$ cat src/rtl/mux_scan_nx1.sv
// Registered N-to-1 channel multiplexer with manual select and round-robin auto-scan.
// out_o, cur_sel_o and valid_o are all loaded from the same next-channel value at each enabled edge.
module mux_scan_nx1 #(
  parameter int N_CH  = 5,
  parameter int WIDTH = 1,
  parameter int SEL_W = 3,
  parameter int DWELL = 4
) (
  input  logic                    clk,
  input  logic                    reset,
  input  logic                    en_i,
  input  logic                    mode_i,
  input  logic                    load_i,
  input  logic [SEL_W-1:0]        sel_i,
  input  logic [N_CH*WIDTH-1:0]   in_bus_i,
  output logic [WIDTH-1:0]        out_o,
  output logic [SEL_W-1:0]        cur_sel_o,
  output logic                    valid_o,
  output logic                    wrap_o
);

  localparam int DCNT_W = (DWELL > 1) ? $clog2(DWELL) : 1;
  localparam logic [DCNT_W-1:0] DWELL_LAST = DCNT_W'(DWELL - 1);
  localparam logic [SEL_W-1:0]  CH_LAST    = SEL_W'(N_CH - 1);

  typedef enum logic {
    MANUAL = 1'b0,
    SCAN   = 1'b1
  } state_e;

  state_e              state_q, state_d;
  logic [SEL_W-1:0]    ch_q, ch_d, ch_next;
  logic [DCNT_W-1:0]   dcnt_q, dcnt_d;
  logic [WIDTH-1:0]    out_q, out_d, lane;
  logic                valid_q, valid_d;
  logic                wrap_q, wrap_d;

  always_ff @(posedge clk) begin
    if (reset) begin
      state_q <= MANUAL;
      ch_q    <= '0;
      dcnt_q  <= '0;
      out_q   <= '0;
      valid_q <= 1'b0;
      wrap_q  <= 1'b0;
    end else begin
      state_q <= state_d;
      ch_q    <= ch_d;
      dcnt_q  <= dcnt_d;
      out_q   <= out_d;
      valid_q <= valid_d;
      wrap_q  <= wrap_d;
    end
  end

  // The first scan cycle after leaving MANUAL only restarts the dwell count;
  // a channel whose index is out of range falls back to 0 at its first advance.
  always_comb begin
    state_d = state_q;
    ch_d    = ch_q;
    dcnt_d  = dcnt_q;
    out_d   = out_q;
    valid_d = valid_q;
    wrap_d  = 1'b0;
    ch_next = ch_q;
    lane    = '0;

    if (en_i) begin
      if (!mode_i) begin
        state_d = MANUAL;
        dcnt_d  = '0;
        if (load_i) begin
          ch_next = sel_i;
        end
      end else if (state_q == MANUAL) begin
        state_d = SCAN;
        dcnt_d  = '0;
      end else if (dcnt_q == DWELL_LAST) begin
        dcnt_d  = '0;
        ch_next = (ch_q >= CH_LAST) ? '0 : ch_q + SEL_W'(1);
        wrap_d  = (ch_next == '0);
      end else begin
        dcnt_d  = dcnt_q + DCNT_W'(1);
      end
    end

    for (int k = 0; k < N_CH; k++) begin
      if (ch_next == SEL_W'(k)) begin
        lane = in_bus_i[k*WIDTH +: WIDTH];
      end
    end

    if (en_i) begin
      ch_d    = ch_next;
      out_d   = lane;
      valid_d = (ch_next <= CH_LAST);
    end
  end

  assign out_o     = out_q;
  assign cur_sel_o = ch_q;
  assign valid_o   = valid_q;
  assign wrap_o    = wrap_q;

endmodule
$ cat config.mk
export PLATFORM = asap7
export DESIGN_NAME = mux_scan_nx1
export DESIGN_NICKNAME = d
export VERILOG_FILES = /design/src/rtl/mux_scan_nx1.sv
export SDC_FILE = /design/constraint.sdc
export NUM_CORES = 1
export LEC_CHECK = 0
export ABC_CLOCK_PERIOD_IN_PS = 565
export BUFFER_PORTS_ARGS = -buffer_cell BUFx3_ASAP7_75t_R
export CORE_ASPECT_RATIO = 0.8
export CORE_MARGIN = 1
export CORE_UTILIZATION = 30
export CORNER = WC
export DETAILED_ROUTE_END_ITERATION = 12
export GPL_TIMING_DRIVEN = 1
export SKIP_LAST_GASP = 1
export SYNTH_ARGS = -nofsm -noshare
export SYNTH_HDL_FRONTEND = slang
export SYNTH_SLANG_ARGS = --single-unit
export TNS_END_PERCENT = 5
$ cat constraint.sdc
# times in ps, capacitances in fF
create_clock -name clk -period 565 [get_ports clk]
set_input_delay 84.75 -clock clk [delete_from_list [all_inputs] [get_ports clk]]
set_output_delay 84.75 -clock clk [all_outputs]
set_load 0.5 [all_outputs]
==> results of run 1 <==
[metal layers]
metal / track usage [%] / vias to the layer above / wire length (µm)
M1: - / 317 / -
M5: 2.37 / 0 / 12
M6: 0 / 0 / 0
M3: 6.98 / 31 / 81
M7: 0 / - / 0
M4: 2.48 / 15 / 15
M2: 7.56 / 391 / 69
[registers in the layout (all words and copies together), names as in the netlist]
signal	flops
dcnt_q	2
cur_sel_o	3
state_q	1
wrap_o	1
out_o	1
valid_o	1
[area by class of cell]
type	count	area, µm²
fillers	159	18.8
multi-input cells	56	6.14
flip-flops and latches	9	2.62
repair buffers	18	1.57
well taps	36	1.05
inverters	11	0.496
clock buffers	4	0.292
[cell usage in the layout (no fill, tap or decap), drive strengths merged]
| cell | instances |
|---|---|
| BUF | 22 |
| INV | 11 |
| DFFHQN | 9 |
| NAND2 | 6 |
| AO21 | 6 |
| OA21 | 5 |
| OR3 | 5 |
| AND2 | 5 |
| AND4 | 5 |
| NOR2 | 4 |
| NOR3 | 2 |
| OR2 | 2 |
| OA31 | 2 |
| AOI21 | 2 |
| AND5 | 2 |
| OA211 | 2 |
| AND3 | 2 |
| OR4 | 1 |
| AO31 | 1 |
| OAI21 | 1 |
| AO211 | 1 |
| NAND3 | 1 |
| AO221 | 1 |
[where the power goes]
part	leakage [nW]	switching (W)	internal [W]	total [W]
logic	114	0.00000409	0.00000544	0.00000965
registers	24.1	0.000000652	0.0000157	0.0000163
clock network	3.77	0.00000526	0.00000556	0.0000108
[path summary, 6_finish.rpt]
path | from | end | cells after the start
setup reg to reg | dcnt_q[0] | out_o | 6
hold reg to reg | valid_o | valid_o | 2
setup / recovery | dcnt_q[0] | out_o | 6
hold / removal | reset | state_q | 2
[through the flow]
| step | utilization [%] | hold slack (ps) | total power (W) | area [µm²] | std cells |
|---|---|---|---|---|---|
| 2_1_floorplan | - | 79.6 | 0.0000245 | 9.99 | 81 |
| 3_3_place_gp | 38.4 | 103 | 0.0000266 | 11.9 | 130 |
| 3_5_place_dp | 38.4 | 103 | 0.0000266 | 11.9 | 130 |
| 4_1_cts | 39.3 | 36.7 | 0.0000372 | 12.2 | 134 |
| 5_1_grt | 39.3 | 33.4 | 0.0000382 | 12.2 | 134 |
| 6_report | 39.3 | 37.5 | 0.0000368 | 12.2 | 134 |
[cells by family (layout without fill, tap and decap cells)]
group / count (synthesis) / in the layout / synth area share, %
AO/OA/AOI/OAI: 21 / 21 / 26.9
AND/OR/NAND/NOR: 35 / 35 / 34.6
buffers and inverters: 16 / 33 / 12.3
flip-flops: 9 / 9 / 26.3
==> flow_summary.yaml, run 1 <==
layout:
  drive_gt1_share_pct: 44.9
  area_delta_synth_final_pct: 21.9
  final_nets: 112
  n_antenna_cell: 0
synthesis:
  synth_top_area_share_pct: 26.3
  yosys-top-cells-count: "INVx1, DFFHQNx1, AO21x1, NAND2x1"
  yosysTopAreaCell: "DFFHQNx1"
  syn-cell-area_um2: 9.99
  synth_area_leaders: "DFFHQNx1, BUFx6f, AO21x1, NAND2x1, OA21x2"
  synthFlopType: "DFFHQNx1"
  yosysSeqAreaShare_pct: 26.3
  ys_warn_count: 1
  syn_area_per_cell_um2: 0.123
  yosysMostFrequentCell: "INVx1"
  synth_cells: 81
  synth_fp_nets: 94
  ys_types: 25
  async_flop_share_pct: 0
  synth_seq_cells: 9
global_routing:
  grt_pass1_wl_um: 288
  grt_overflow: 0
  grt_max_degree: 17
  grt_pass1_vias: 728
  gr-usage-all-layers_pct: 3.89
critical_path:
  startpoint_type: "flip-flop"
  cpMaxStageDelayCell: "DFFHQNx1"
  critPathMaxFanout: 6
  worstPathCellList: "OR3x1 -> OR4x1 -> AO31x2 -> AO221x2 -> OA211x2 -> OA21x2"
  cp_slowest_stage_delay_ps: 112
  reg2reg_slack_ps: 137
  arrival_ps: 483
  cp_top_family: "compound AO/OA/AOI/OAI gates"
  critPathBufInv: 0
  endpoint_kind: "flip-flop"
  path_class: "reg2reg"
  crit_required_ps: 620
die:
  num_rows: 18
  core_area_um2: 31.0
  start_util_pct: 32.2
  dieArea_um2: 60.5
  pin_count: 19
  die_y_um: 7.16
  die_x_um: 8.45
timing:
  finalCritPeriodShare_pct: 75.8
  rsz0062_at_grt: "no"
  finalHoldViolCount: 0
  fin_setup_tns_ps: 0
  worst-slew-pin-transition_ps: 91.4
  setup_violations: 0
  period_needed_ps: 428
  slew_viol_final: 0
  finalClockSkew_ps: 3.79
  max_freq_mhz: 2340
  slew_headroom_pct: 71.4
  setup_ws_ps: 137
drt:
  vias: 754
  vias_per_cell: 5.63
  first_pass_iters: 2
  wl_per_cell_um: 1.33
  initialDrtViolationCount: 24
  antenna_left: 0
  routed_wl_um: 178
  drc_errors: 0
clocking:
  cts_tree: "built"
  ctsHtreeMaxLevel: 1
  cts_resized: 0
  clock_sinks: 9
  clk_latency_ps: 58
  cts_root_buf: "BUFx2"
  cts_setup_buffers: 0
  cts_inserted_buffers: 3
  cts_hold_buffers: 0
  cts.clk_slew.worst_paths_ps: 28
  clock_path_buffers: 2
hold_path:
  min_path_type: "in2reg"
placement:
  pre_cts_ws_ps: 140
  numPortBuffers: 18
  dp_hpwl_um: 147
  routabilityCongestion: 0.459
pwr:
  p_leak_nw: 142
  vdd_drop_max_mv: 0.469
  power_density_nw_per_um2: 3020
job:
  max_cap_violations: 0
status:
  status: "finished clean"
Note: power is estimated with default switching activity, not from simulation.
==> run 2: changes to the inputs <==
- ABC_CLOCK_PERIOD_IN_PS: 565 -> 390
- clock period: 565 -> 390 ps (I/O delays scaled with it)
==> run 2 against run 1 <==
Effect of this change:
- the flow now finishes with violations (negative setup slack)
- clock skew grew 0.51 ps
- count of clock-buffer cells in the layout is the same
- maximum frequency grew 9.3%
==> flow_summary.yaml, run 2 (same netlist as run 1, synthesis figures left out) <==
die:
  die_x_um: 8.45
  start_util_pct: 32.2
  dieArea_um2: 60.5
  pin_count: 19
  core_area_um2: 31.0
  die_y_um: 7.16
  num_rows: 18
clocking:
  cts_setup_buffers: 0
  clock_sinks: 9
  cts_tree: "built"
  cts_hold_buffers: 0
  cts_inserted_buffers: 3
  cts.clk_slew.worst_paths_ps: 29
  cts_root_buf: "BUFx2"
  ctsHtreeMaxLevel: 1
  clk_latency_ps: 58
  clock_path_buffers: 2
drt:
  vias: 795
  topRoutingLayerUsed: "M5"
  vias_per_cell: 5.60
  wl_m2_um: 80
  m3_length_um: 86
  wl_m4_um: 19
  antenna_left: 0
  initialDrtViolationCount: 7
  wl_per_cell_um: 1.36
  drc_errors: 0
  routed_wl_um: 193
  first_pass_iters: 2
layout:
  n_antenna_cell: 0
  final_common_cell: "BUFx3"
  fill_cells: 160
  ff_latch_area_um2: 2.62
  most-common-layout-cells: "BUFx3, BUFx2, INVx1"
  multiInputGateArea_um2: 6.14
  final_nets: 120
  final_area_um2: 12.8
  area_delta_synth_final_pct: 27.9
  drive_gt1_share_pct: 49.1
  largest_reg_flops: 3
critical_path:
  crit_required_ps: 443
  critPathMaxFanout: 4
  startpoint_type: "flip-flop"
  endpoint_kind: "flip-flop"
  path_class: "reg2reg"
  arrival_ps: 445
timing:
  finalCritPeriodShare_pct: 100
  setup_ws_ps: -1.76
  setup_violations: 1
  slew_viol_final: 0
  slew_headroom_pct: 72.2
  max_freq_mhz: 2550
  rsz0062_at_grt: "yes"
  finalHoldViolCount: 0
  fin_setup_tns_ps: -1.76
  finalClockSkew_ps: 4.30
  period_needed_ps: 392
  worst-slew-pin-transition_ps: 89.0
placement:
  routabilityCongestion: 0.459
  dp_hpwl_um: 158
  place_area_um2: 12.5
  numPortBuffers: 18
global_routing:
  grt_max_degree: 11
  grt_pass1_wl_um: 326
  grt_pass1_vias: 775
  gr-usage-all-layers_pct: 4.30
  grt_overflow: 0
status:
  violations: "negative setup slack"
  status: "complete, but fails checks"
pwr:
  p_leak_nw: 153
  vdd_drop_max_mv: 0.955
  power_density_nw_per_um2: 4250
hold_path:
  min_path_type: "in2reg"
job:
  max_cap_violations: 0
-- run 2: critical path: stages, from the launching register on --
cell and delay [ps]:
DFFHQNx1 86, OR3x1 57, OR4x1 64, AO31x2 37, AO221x2 53, OA211x2 53
OA21x2 37
-- run 2: per-layer routing --
layer  vias to the layer above  track usage (%)
M7                           -                0
M6                           0                0
M5                           0             1.04
M4                          12             2.83
M3                          41             7.91
M2                         409             9.38
M1                         333                -
-- run 2: what timing repair did --
item | in CTS | in global routing
hold endpoints to repair | 0 | 0
pin swaps | 2 | 0
setup endpoints to repair | 1 | 2
gates resized for setup | 0 | 1
-- run 2: cell type report --
class / count / share of cell area [%]
multi-input combinational: 56 / 48.1
sequential: 9 / 20.5
timing repair buffer: 26 / 17.0
tap: 36 / 8.22
inverter: 11 / 3.88
clock buffer: 4 / 2.28
-- run 2: report_power, final --
group	internal [W]	switching, W	leakage [nW]	total [W]
Clock	0.00000806	0.00000760	3.77	0.0000157
Combinational	0.00000857	0.00000648	125	0.0000152
Sequential	0.0000227	0.000000655	24.1	0.0000234
Total	0.0000393	0.0000147	153	0.0000542
-- run 2: worst paths after layout --
path	start	cells after the start	to	slack (ps)
setup / recovery	dcnt_q[0]	6	out_o	-2
hold reg to reg	valid_o	2	valid_o	115
hold / removal	reset	2	state_q	10
setup reg to reg	dcnt_q[0]	6	out_o	-2
-- run 2: stage by stage --
stage | instances | worst slack (ps) | total power [W] | hold WS [ps] | utilization, %
after floorplan | 81 | -22.6 | 0.0000354 | 53.4 | -
final | 142 | -1.76 | 0.0000542 | 10.4 | 41.2
after detailed placement | 138 | 4.13 | 0.0000393 | 77.0 | 40.3
after CTS | 142 | -1.54 | 0.0000548 | 8.82 | 41.2
after global routing | 142 | -11.7 | 0.0000564 | 6.90 | 41.2
after global placement | 138 | 4.81 | 0.0000393 | 76.8 | 40.3
